File: src/rtl/env_pkg.sv
// Shared types and constants for the covert-channel demonstrator.
// Build option: define ENV_LFSR_EN for LFSR victim selection; otherwise round-robin.
package env_pkg;

  typedef enum logic [2:0] {
    IDLE,
    FLUSH,
    PRIME,
    SEND,
    PROBE,
    DECIDE,
    DONE
  } state_t;

  localparam int LED_BUSY     = 4;
  localparam int LED_DONE     = 5;
  localparam int LED_MATCH    = 6;
  localparam int LED_MISMATCH = 7;

  // Fibonacci taps 8,6,5,4 on an 8-bit register shifted towards the MSB.
  localparam logic [7:0] LFSR_TAPS = 8'hB8;

  // Receiver tags occupy 0..WAYS-1 and sender tags WAYS..2*WAYS-1.
  function automatic int tag_width(input int ways);
    return $clog2(2 * ways);
  endfunction

endpackage

File: src/rtl/rand_cache.sv
// WAYS-entry fully-associative tag store with random (ENV_LFSR_EN) or round-robin replacement.
// Hit is combinational for the current access; fills happen on the clock edge.
module rand_cache
  import env_pkg::*;
#(
  parameter int         WAYS      = 8,
  parameter logic [7:0] LFSR_SEED = 8'hA5,
  parameter int         TW        = tag_width(WAYS)
) (
  input  logic          clk,
  input  logic          rst_n,
  input  logic          access,
  input  logic [TW-1:0] tag,
  input  logic          flush,
`ifdef ENV_LFSR_EN
  input  logic          step,
`endif
  output logic          hit
);

  localparam int IW = $clog2(WAYS);

  logic [WAYS-1:0] valid;
  logic [TW-1:0]   tags [WAYS];
  logic            free_found;
  logic [IW-1:0]   free_idx;
  logic [IW-1:0]   victim;
  logic [IW-1:0]   fill_idx;
  logic            fill;

  always_comb begin
    hit = 1'b0;
    for (int i = 0; i < WAYS; i++) begin
      if (valid[i] && tags[i] == tag) hit = 1'b1;
    end
  end

  // Downward scan so the last assignment wins: lowest-index invalid way.
  always_comb begin
    free_found = 1'b0;
    free_idx   = '0;
    for (int i = WAYS - 1; i >= 0; i--) begin
      if (!valid[i]) begin
        free_found = 1'b1;
        free_idx   = IW'(i);
      end
    end
  end

  assign fill     = access && !hit && !flush;
  assign fill_idx = free_found ? free_idx : victim;

  always_ff @(posedge clk or negedge rst_n) begin
    if (!rst_n) begin
      valid <= '0;
      for (int i = 0; i < WAYS; i++) tags[i] <= '0;
    end else if (flush) begin
      valid <= '0;
    end else if (fill) begin
      valid[fill_idx] <= 1'b1;
      tags[fill_idx]  <= tag;
    end
  end

`ifdef ENV_LFSR_EN
  logic [7:0] lfsr;

  always_ff @(posedge clk or negedge rst_n) begin
    if (!rst_n) begin
      lfsr <= LFSR_SEED;
    end else if (step) begin
      lfsr <= {lfsr[6:0], ^(lfsr & LFSR_TAPS)};
    end
  end

  assign victim = lfsr[IW-1:0];
`else
  logic [IW-1:0] rr_ptr;

  always_ff @(posedge clk or negedge rst_n) begin
    if (!rst_n) begin
      rr_ptr <= '0;
    end else if (fill && !free_found) begin
      rr_ptr <= rr_ptr + 1'b1;
    end
  end

  assign victim = rr_ptr;
`endif

endmodule

File: src/rtl/covert_environment.sv
// FPGA top: sender/receiver covert channel over a shared cache, one secret bit per round.
// Build option: ENV_LFSR_EN selects LFSR replacement inside rand_cache.
module covert_environment
  import env_pkg::*;
#(
  parameter int         WAYS      = 8,
  parameter logic [7:0] LFSR_SEED = 8'hA5
) (
  input  logic       clk,
  input  logic       PB1,
  input  logic [3:0] Y,
  output logic [7:0] led
);

  localparam int TW = tag_width(WAYS);
  localparam int IW = $clog2(WAYS);

  state_t        state;
  logic [3:0]    secret;
  logic [3:0]    rx;
  logic [3:0]    rx_next;
  logic [1:0]    idx;
  logic [IW-1:0] cnt;
  logic [4:0]    misses;
  logic          last;
  logic          access;
  logic [TW-1:0] tag;
  logic          hit;

  assign last    = (cnt == IW'(WAYS - 1));
  assign rx_next = {rx[2:0], (misses != 5'd0)};
  // Sender tags are the receiver tags with the top bit set.
  assign tag     = {(state == SEND), cnt};
  assign access  = (state == PRIME) || (state == PROBE) ||
                   ((state == SEND) && secret[idx]);

  rand_cache #(
    .WAYS      (WAYS),
    .LFSR_SEED (LFSR_SEED),
    .TW        (TW)
  ) u_cache (
    .clk    (clk),
    .rst_n  (PB1),
    .access (access),
    .tag    (tag),
    .flush  (state == FLUSH),
`ifdef ENV_LFSR_EN
    .step   ((state != IDLE) && (state != DONE)),
`endif
    .hit    (hit)
  );

  always_ff @(posedge clk or negedge PB1) begin
    if (!PB1) begin
      state  <= IDLE;
      secret <= '0;
      rx     <= '0;
      idx    <= '0;
      cnt    <= '0;
      misses <= '0;
      led    <= '0;
    end else begin
      case (state)
        IDLE: begin
          secret        <= Y;
          rx            <= '0;
          idx           <= 2'd3;
          cnt           <= '0;
          misses        <= '0;
          led           <= '0;
          led[LED_BUSY] <= 1'b1;
          state         <= FLUSH;
        end
        FLUSH: begin
          cnt   <= '0;
          state <= PRIME;
        end
        PRIME: begin
          cnt <= last ? '0 : cnt + 1'b1;
          if (last) state <= SEND;
        end
        SEND: begin
          cnt <= last ? '0 : cnt + 1'b1;
          if (last) state <= PROBE;
        end
        PROBE: begin
          if (access && !hit && misses != 5'd31) misses <= misses + 5'd1;
          cnt <= last ? '0 : cnt + 1'b1;
          if (last) state <= DECIDE;
        end
        DECIDE: begin
          rx       <= rx_next;
          misses   <= '0;
          led[3:0] <= rx_next;
          if (idx == 2'd0) begin
            led[LED_BUSY]     <= 1'b0;
            led[LED_DONE]     <= 1'b1;
            led[LED_MATCH]    <= (rx_next == secret);
            led[LED_MISMATCH] <= (rx_next != secret);
            state             <= DONE;
          end else begin
            idx   <= idx - 2'd1;
            state <= FLUSH;
          end
        end
        DONE: state <= DONE;
        default: state <= IDLE;
      endcase
    end
  end

endmodule

File: config.mk
export PLATFORM = ihp-sg13g2
export DESIGN_NAME = covert_environment
export DESIGN_NICKNAME = d
export VERILOG_FILES = /design/src/rtl/env_pkg.sv /design/src/rtl/rand_cache.sv /design/src/rtl/covert_environment.sv
export SDC_FILE = /design/constraint.sdc
export NUM_CORES = 1
export LEC_CHECK = 0
export ABC_CLOCK_PERIOD_IN_PS = 1600
export BUFFER_PORTS_ARGS = -buffer_cell sg13g2_buf_2
export CAP_MARGIN = 10
export CORE_UTILIZATION = 35
export CTS_CLUSTER_SIZE = 4
export DETAILED_ROUTE_END_ITERATION = 6
export GPL_ROUTABILITY_DRIVEN = 1
export PLACE_DENSITY_LB_ADDON = 0.12
export SLEW_MARGIN = 20
export SYNTH_ARGS = -nofsm -noshare
export SYNTH_HDL_FRONTEND = slang
export SYNTH_SLANG_ARGS = --single-unit
File: constraint.sdc
create_clock -name clk -period 1.6 [get_ports clk]
set_input_delay 0 -clock clk [delete_from_list [all_inputs] [get_ports clk]]
set_output_delay 0 -clock clk [all_outputs]
set_load 0.02 [all_outputs]
* Word level (Yosys, flattened, before mapping) *
Index checks and enable logic that the tools add are counted.

storage, ports and cells
  register bits after elaboration = 71
  output and inout bits = 8
  word-level logic and storage cells = 137

cells by class
  $add $sub $neg = 4
  $lt $le $gt $ge = 5
  equal/unequal tests = 24
  muxes and demuxes = 48
  bitwise operators = 3
  reductions and logical operators = 35

operators with widths
  cell                 number
  $mux 3               14
  $eq 4x4->1           9
  $bwmux 32            1
  $pmux 3 s7           1
  $mux 1               18
  $mux 8               2
  $pmux 8 s2           1
  $logic_and 1x1->1    15
  $demux 4 s3          1
  $eq 3x3->1 const B   4
  $pmux 3 s2           2
  $ne 2x2->1 const B   5
  $pmux 5 s2           1
  $mux 4               2
  $or 8x8->8           1
  $reduce_and 2->1     4
  $reduce_bool 2->1    4
  $add 3x1->3 const B  2
  $eq 3x2->1 const B   2
  $add 5x1->5 const B  1
  $mux 5               1
  $ne 5x5->1 const B   1
  $reduce_bool 5->1    1
  $ge 4x4->1 const B   1
  other kinds (21)     25

* Logic depth before layout (Yosys ltp) *
Gate-level depths: netlist of the first run.

  depth in word-level cells = 16
  gate-level depth with buffers = 10

* By module *
Synthesis of the first run repeated with hierarchy kept, for this count alone.

unflattened totals
  cell total of the unflattened synthesis = 346
  area total of the unflattened synthesis = 6723.9 µm²

modules (own cells, without submodules)
  module              times used  cells an instance  area each (µm²)  seq. area each (µm²)
  rand_cache          1           202                4272.8           2106.5
  covert_environment  1           144                2451.1           1224.7

* Worst setup path before layout of the first run *
No wires, ideal clock.

  path kind = register to register
  start point = register state[2]
  end point = register u_cache.tags[28] (netlist name)
  library setup time = 0.122 ns
  data arrival time = 1.328 ns
  data required time = 1.478 ns
  setup slack = 0.150 ns
  stages on the path, launching flop included = 9
  path through = dfrbpq_1 > buf_8 > nand3b_1 > buf_4 > xor2_1 > a221oi_1 > nand4_1 > nor3_2 > mux2_1

between the ends
  cells in the longest elaborated chain, start to end = 15

ends and longest elaborated chain
  what                             line                                                RTL
  start: declaration               covert_environment.sv:18                            state_t state;
  start signal: assignment         covert_environment.sv:55                            state <= IDLE;
  start signal: assignment         covert_environment.sv:72                            state <= FLUSH;
  start signal: assignment         covert_environment.sv:76                            state <= PRIME;
  $eq 3x2->1                       covert_environment.sv:33, covert_environment.sv:35
  $eq 4x4->1                       rand_cache.sv:34                                    if (valid[i] && tags[i] == tag) hit = 1'b1;
  $logic_and 1x1->1                rand_cache.sv:34
  $mux 1 (8 in series)             rand_cache.sv:34
  $logic_not 1->1                  rand_cache.sv:50                                    assign fill = access && !hit && !flush;
  $logic_and 1x1->1 (2 in series)  rand_cache.sv:50
  $reduce_and 2->1 (no line) *     -
  end signal: indexed assignment   rand_cache.sv:61                                    tags[fill_idx] <= tag;
  end: declaration                 rand_cache.sv:24                                    logic [TW-1:0] tags [WAYS];

Mark *: on every way between the ends. The rest lies on a longest branch, timed or not.
A chain may end at the register's enable or synchronous reset.

* Final worst setup path of the first run *
  start point = register state[1]
  end point = register u_cache.tags[0] (netlist name)

Same word-level chain as after synthesis.

==> results of run 1 <==
## stage by stage
step | setup slack [ps] | util, % | power [µW]
2_1_floorplan | 150 | - | 4060
3_3_place_gp | 11.8 | 38.1 | 4350
3_5_place_dp | 26.7 | 38.1 | 4350
4_1_cts | 17.0 | 41.1 | 5650
5_1_grt | -35.5 | 42.0 | 5990
6_report | 71.8 | 42.0 | 5680
## worst max-delay path, stage by stage, from the launching register on
cell and delay, ps:
dfrbpq_1 180, nand3b_1 120, buf_8 120, xor2_1 110, a221oi_1 230, and4_2 260, nand3_1 130, buf_8 120
mux2_1 130
## cell families (layout without fill, tap and decap cells)
kind of cell | after synthesis | in the layout | synth area share (%)
AOI/OAI and AO/OA | 64 | 64 | 9.79
DFF | 68 | 68 | 51.4
xor gates and xnor gates | 41 | 41 | 9.18
muxes | 37 | 37 | 10.7
and+or+nand+nor | 91 | 91 | 13.5
buffers and inverters | 42 | 128 | 5.51
## per-layer routing
metal   global-route usage, %  part of all wire [%]
Metal2                   13.4                    53
Metal3                   9.47                    46
Metal4                      0                   1.1
Metal5                      0                  0.25
## layout make-up
cell class                      count  area share [%]
Sequential cell                    68            44.2
Multi-Input combinational cell    233            37.9
Clock inverter                     12           0.866
Timing Repair Buffer               81            10.6
Inverter                           18            1.30
Clock buffer                       17            5.19
## sequential cells by signal, summed over array words and instances (netlist names)
name            flops
u_cache.tags       32
cnt                 3
misses              5
state               3
idx                 2
u_cache.rr_ptr      3
secret              4
led                 8
u_cache.valid       8
## power breakdown
part,internal [µW],switching (µW)
Clock,775,486
Combinational,771,607
Sequential,2850,194
## timing repair
item | CTS | global route
setup buffers | 0 | 6
hold buffers | 5 | 0
gates resized for setup | 0 | 15
setup endpoints to repair | 0 | 44
endpoints found under the hold margin | 7 | 0
## worst max-delay path by stage
| stage | start | to | cells past startpoint |
|---|---|---|---|
| 3_5_place_dp | state[2]$_DFFE_PN0P_ | misses[3]$_DFFE_PN0P_ | 9 |
| 5_1_grt | state[1]$_DFFE_PN0P_ | u_cache.tags[25]$_DFFE_PN0P_ | 7 |
| 4_1_cts | state[2]$_DFFE_PN0P_ | misses[3]$_DFFE_PN0P_ | 9 |
| 6_report | state[1]$_DFFE_PN0P_ | u_cache.tags[0]$_DFFE_PN0P_ | 8 |
| 3_3_place_gp | state[2]$_DFFE_PN0P_ | misses[3]$_DFFE_PN0P_ | 9 |
| 2_1_floorplan | state[2]$_DFFE_PN0P_ | u_cache.tags[28]$_DFFE_PN0P_ | 8 |
## layout by cell type, fill, tap and decap left out, types with 3 or more instances in the layout
master,n
a22oi_1,11
and2_1,8
nand2b_1,5
nor2_1,13
a221oi_1,3
buf_2,21
nand2_1,9
buf_4,3
o21ai_1,25
buf_1,46
xor2_1,34
inv_1,30
a21oi_1,20
nor3_1,12
mux2_1,36
nor4_1,5
dlygate4sd3_1,5
xnor2_1,7
or2_1,3
nand3_1,11
dfrbpq_1,67
nor4_2,6
buf_8,23
nand4_1,8
a21o_1,5
==> impl_metrics.tcl, run 1 <==
set metrics [dict create \
    crit_required_ps 1810 \
    overflow 0 \
    dr_wl_metal4_um 121 \
    clockRootBuffer "buf_4" \
    routed_wl_um 11100 \
    rsz0062_at_grt "yes" \
    dp_cells 389 \
    wl_per_cell_um 26.0 \
    synth.yosys.seq_area_share_pct 51.4 \
    hold_end "secret[2]$_DFFE_PN0P_" \
    synth.most_common_cell "dfrbpq_1" \
    slew_viol_final 0 \
    max_freq_mhz 654 \
    startpoint_type "register" \
    fin_skew_ps 5.12 \
    num_antenna_cells 0 \
    min_from "Y[2]" \
    ff_latch_area_um2 3330 \
    avgSynthCellArea_um2 18.9 \
    grt_pass1_wl_um 18300 \
    drv_cap 0 \
    portBuffers 13 \
    htreeDepth 4 \
    drc 0 \
    layout-drive-gt1-share_pct 13.5 \
    cts_buffers 17 \
    cts_sinks 68 \
    wl_metal3_um 5120 \
    dpl_cell_area_um2 6850 \
    antenna_found_initial 0 \
    worstPathArrival_ps 1740 \
    setup_tns_ps 0 \
    setup_viol 0 \
    p_leak_uw 0.695 \
    rows 35 \
    synth_nets 349 \
    grt_max_degree 17 \
    finalHoldViolations 0 \
    synth_top_area_share_pct 51.4 \
    cts_tree "done" \
    vias_per_cell 6.27 \
    firstDrtPassIters 4 \
    grt_use_total_pct 5.62 \
    gp_congestion 0.481 \
    worst-path-max-fanout 8 \
    nFillCells 1096 \
    design_area_um2 7550 \
    fanout_violations 1 \
    yosys_warnings 1 \
    die-area_um2 29300 \
    max_slew_margin_pct 89.7 \
    outcome "complete, but fails checks" \
    start_util_pct 36.1 \
    grt_pass1_vias 2931 \
    clkSlewWorstSetupHoldPaths_ps 30 \
    reg2reg_slack_ps 70 \
    dp_hpwl_um 8180 \
    rr_worst_depth 8 \
    core_um2 18000 \
    final_cell_count_no_fill 429 \
    syn2layout_area_growth_pct 16.4 \
    critPathKind "reg2reg" \
    r2r-start "state[1]$_DFFE_PN0P_" \
    worstHoldPathCells 3 \
    route.vias.total 2690 \
    drt_iter0_markers 95 \
    worstMarginPinSlew_ps 259 \
    finalCritPeriodShare_pct 95.5 \
    yosysTopAreaCell "dfrbpq_1" \
    antenna_left 0 \
    die_x_um 171 \
    yosys-top-cells-area "dfrbpq_1 51%, mux2_1 10%, xor2_1 7.6%" \
    die_h_um 171 \
    final_nets 425 \
    n_tap_cell 0 \
    powerDensity_nw_per_um2 753 \
    hold_path_class "in2reg" \
    cts_max_path_buffers 2 \
    holdWs_ps 218 \
    rr_endpoint "u_cache.tags[0]$_DFFE_PN0P_" \
    period_minus_slack_ps 1530 \
    syn_inst 343 \
    syn_area_um2 6480 \
    clk_latency_ps 330 \
    synthTopCellsByCount "68 x dfrbpq_1, 36 x mux2_1, 34 x xor2_1, 25 x o21ai_1, 20 x a21oi_1" \
    io-pin-count 14 \
    metal2Wirelength_um 5880 \
    synth-seq-cells 68 \
    multi_input_area_um2 2860 \
    violations "fanout limit" \
    synthFlopType "dfrbpq_1" \
    vdd_drop_max_mv 5.14 \
    synthDistinctLibCells 31 \
    crit_path_end_kind "register" \
]
No activity file was read; power rests on OpenSTA's default activity.
==> run 2, diff against run 1 <==
--- a/config.mk
+++ b/config.mk
@@ -5,10 +5,11 @@
 export SDC_FILE = /design/constraint.sdc
 export NUM_CORES = 1
 export LEC_CHECK = 0
+export ABC_AREA = 1
 export ABC_CLOCK_PERIOD_IN_PS = 1600
 export BUFFER_PORTS_ARGS = -buffer_cell sg13g2_buf_2
 export CAP_MARGIN = 10
-export CORE_UTILIZATION = 35
+export CORE_UTILIZATION = 55
 export CTS_CLUSTER_SIZE = 4
 export DETAILED_ROUTE_END_ITERATION = 6
 export GPL_ROUTABILITY_DRIVEN = 1
==> run 2 against run 1 <==
The run still ends with fanout limit unresolved. Final cell count grew 20%. Clock skew decreased by 1.1 ps. Global-route usage up 2.3 points. Fmax up 2.3%. Largest cell class unchanged. First-iteration DRC count up 77%. Worst hold slack worse by 210 ps.
==> impl_metrics.tcl, run 2 <==
set metrics [dict create \
    drc 0 \
    final_nets 510 \
    path_depth 14 \
    finalHoldViolations 0 \
    synthSimpleGateAreaFrac_pct 26.3 \
    yosys-top-cells-area "dfrbpq_1 51%, nand2_1 12%, xnor2_1 7.3%" \
    seq_power_share_pct 52.7 \
    syn2layout_area_growth_pct 15.3 \
    synthDistinctLibCells 27 \
    synthFlopType "dfrbpq_1" \
    max_stage_delay_ps 210 \
    synth_comb_area_leader "simple AND/OR/NAND/NOR gates" \
    p_sw_uw 1450 \
    crit_path_end_kind "register" \
    syn_inst 429 \
    gp_congestion 0.483 \
    dpl_cell_area_um2 6880 \
    overflow 0 \
    metal2Wirelength_um 6200 \
    synthTopCellsByCount "105 x nand2_1, 68 x dfrbpq_1, 51 x nor2_1, 43 x inv_1, 33 x xnor2_1" \
    setup_viol 0 \
    p_sw_share_pct 25.2 \
    drt_iter0_markers 168 \
    startpoint "state[2]$_DFFE_PN0P_" \
    synth-seq-cells 68 \
    start_util_pct 56.8 \
    worst-path-max-fanout 4 \
    post-place-ws_ps 50.9 \
    max_slew_margin_pct 88.1 \
    nFillCells 587 \
    yosys-mux-area-fraction_pct 0.835 \
    worstMarginPinSlew_ps 300 \
    critPathKind "reg2reg" \
    multi_input_area_um2 2840 \
    cp_top_family "simple AND/OR/NAND/NOR gates" \
    grt_use_total_pct 7.89 \
    cts_max_path_buffers 2 \
    yosys_warnings 1 \
    powerDensity_nw_per_um2 763 \
    p_leak_uw 0.293 \
    cp_cell_sequence "inv_4, nand3_1, buf_2, inv_8, nand3_1, nor2b_1, nor2b_2, nor2_1, nand3_1, buf_1, nor2_2, buf_2, nand3_1, nand2_1" \
    synth_compound_area_share_pct 7.62 \
    core_um2 11500 \
    ff_latch_area_um2 3330 \
    dr_wl_metal4_um 351 \
    vdd_drop_max_mv 15.5 \
    cts_sinks 68 \
    largest-register "u_cache.tags" \
    portBuffers 13 \
    internal-power_uw 4290 \
    wl_metal3_um 4520 \
    rsz0062_at_grt "yes" \
    slew_viol_final 0 \
    antenna_left 0 \
    clkSlewWorstSetupHoldPaths_ps 30 \
    setup_slack_ps 106 \
    layout-drive-gt1-share_pct 13.2 \
    drv_cap 0 \
    synth_nets 435 \
    rows 28 \
    crit_path_frequent_cell "nand3_1" \
    dp_hpwl_um 8240 \
    clockPowerShare_pct 22.0 \
    final_common_cell "nand2_1" \
    clk_latency_ps 330 \
    mostFrequentLayoutCells "104 x nand2_1, 67 x dfrbpq_1, 55 x inv_1" \
    num_antenna_cells 0 \
    violations "fanout limit" \
    wl_per_cell_um 21.6 \
    io-pin-count 14 \
    routed_wl_um 11100 \
    grt_pass1_vias 2985 \
    crit_path_top_delay_cell "dfrbpq_2" \
    route.vias.total 2990 \
    die-area_um2 20700 \
    top_regs "u_cache.tags: 32 flops, led: 8 flops, u_cache.valid: 8 flops" \
    firstDrtPassIters 4 \
    synth.most_common_cell "nand2_1" \
    r2r-start "state[2]$_DFFE_PN0P_" \
    finalCritPeriodShare_pct 93.4 \
    max_freq_mhz 669 \
    worstPathArrival_ps 1710 \
    largest_reg_flops 32 \
    htreeDepth 4 \
    design_area_um2 7520 \
    syn_area_um2 6520 \
    grt_max_degree 17 \
    antenna_found_initial 0 \
    fanout_violations 1 \
    n_tap_cell 0 \
    period_minus_slack_ps 1490 \
    fin_skew_ps 3.99 \
    crit_required_ps 1810 \
    outcome "complete, but fails checks" \
    rr_worst_depth 14 \
    grt_pass1_wl_um 18100 \
    clockRootBuffer "buf_4" \
    die_x_um 144 \
    final_core_util_pct 65.5 \
    hold_path_class "in2async" \
    cts_buffers 17 \
    synth_top_area_share_pct 51.1 \
    die_h_um 144 \
    synth.yosys.seq_area_share_pct 51.1 \
    cts_tree "done" \
    yosysTopAreaCell "dfrbpq_1" \
    cp.buffers_inverters 5 \
    startpoint_type "register" \
    vias_per_cell 5.82 \
    combPwrFrac_pct 25.3 \
    synth-xor-area-share_pct 8.46 \
    avgSynthCellArea_um2 15.2 \
]
[run 2: changes by cell type after synthesis, moves of 8 or more]
cell     previous run  this run
a22oi_1            11         2
nor4_1             10         0
xor2_1             34         5
nand2_1             9       105
inv_1              18        43
nand3_1            11        27
mux2_1             36         3
nor2_1             13        51
buf_1              11         0
and2_1              8         0
xnor2_1             7        33
[run 2: worst paths after layout]
kind                                                 end  slack (ps)
max                         u_cache.tags[20]$_DFFE_PN0P_         110
min                         u_cache.tags[31]$_DFFE_PN0P_           5
max reg2reg                 u_cache.tags[20]$_DFFE_PN0P_         110
min reg2reg                u_cache.rr_ptr[0]$_DFFE_PN0P_         290
max in group asynchronous   u_cache.tags[19]$_DFFE_PN0P_        1220
min in group clk                   secret[1]$_DFFE_PN0P_         220
[run 2: layer usage]
metal   GRT usage, %  part of all wire (%)  vias up
Metal1             -                     -     1580
Metal4             0                   3.2        2
Metal2          21.0                    56     1345
Metal5             0                 0.099        -
Metal3          11.6                    41       63
[run 2: per-stage QoR]
stage	total power, µW	TNS (ps)	std cells	hold WS [ps]
final	5730	0	514	4.97
after global placement	4360	0	477	169
after CTS	5660	0	510	1.50
after detailed placement	4390	0	477	180
after global routing	6070	-45.9	514	2.46
after floorplan	4050	0	429	97.0
[run 2: power groups by stage]
stage	Combinational (µW)	Sequential, µW	Clock [µW]
final	1450	3020	1260
after CTS	1360	3020	1280
after global routing	1640	3060	1370
after global placement	1320	3040	0
after detailed placement	1350	3040	0
after floorplan	1040	3000	0
[run 2: cells by family (layout without fill, tap and decap cells)]
logic type / Yosys count / count (layout)
buffers and inverters: 52 / 137
flip-flops: 68 / 68
AND/OR/NAND/NOR: 215 / 215
XOR/XNOR: 38 / 38
multiplexers: 3 / 3
AO/OA/AOI/OAI: 53 / 53
[run 2: final cells by class]
cell class	count	share of cell area [%]
Inverter	45	3.50
Clock buffer	17	5.21
Multi-Input combinational cell	309	37.8
Clock inverter	12	0.869
Sequential cell	68	44.3
Timing Repair Buffer	63	8.30
[run 2: what timing repair did]
item,in CTS,in global routing
setup buffers,0,4
gates resized for setup,0,17
setup endpoints to repair,0,40
hold buffers,4,0
endpoints found under the hold margin,4,0
[run 2: worst register-to-register path, stage by stage, from the launching register on]
cell      delay [ps]
dfrbpq_2         210
inv_4             40
nand3_1          110
buf_2            130
inv_8             20
nand3_1           80
nor2b_1          110
nor2b_2           60
nor2_1            70
nand3_1          100
buf_1            110
nor2_2           100
buf_2            120
nand3_1           70
nand2_1           40
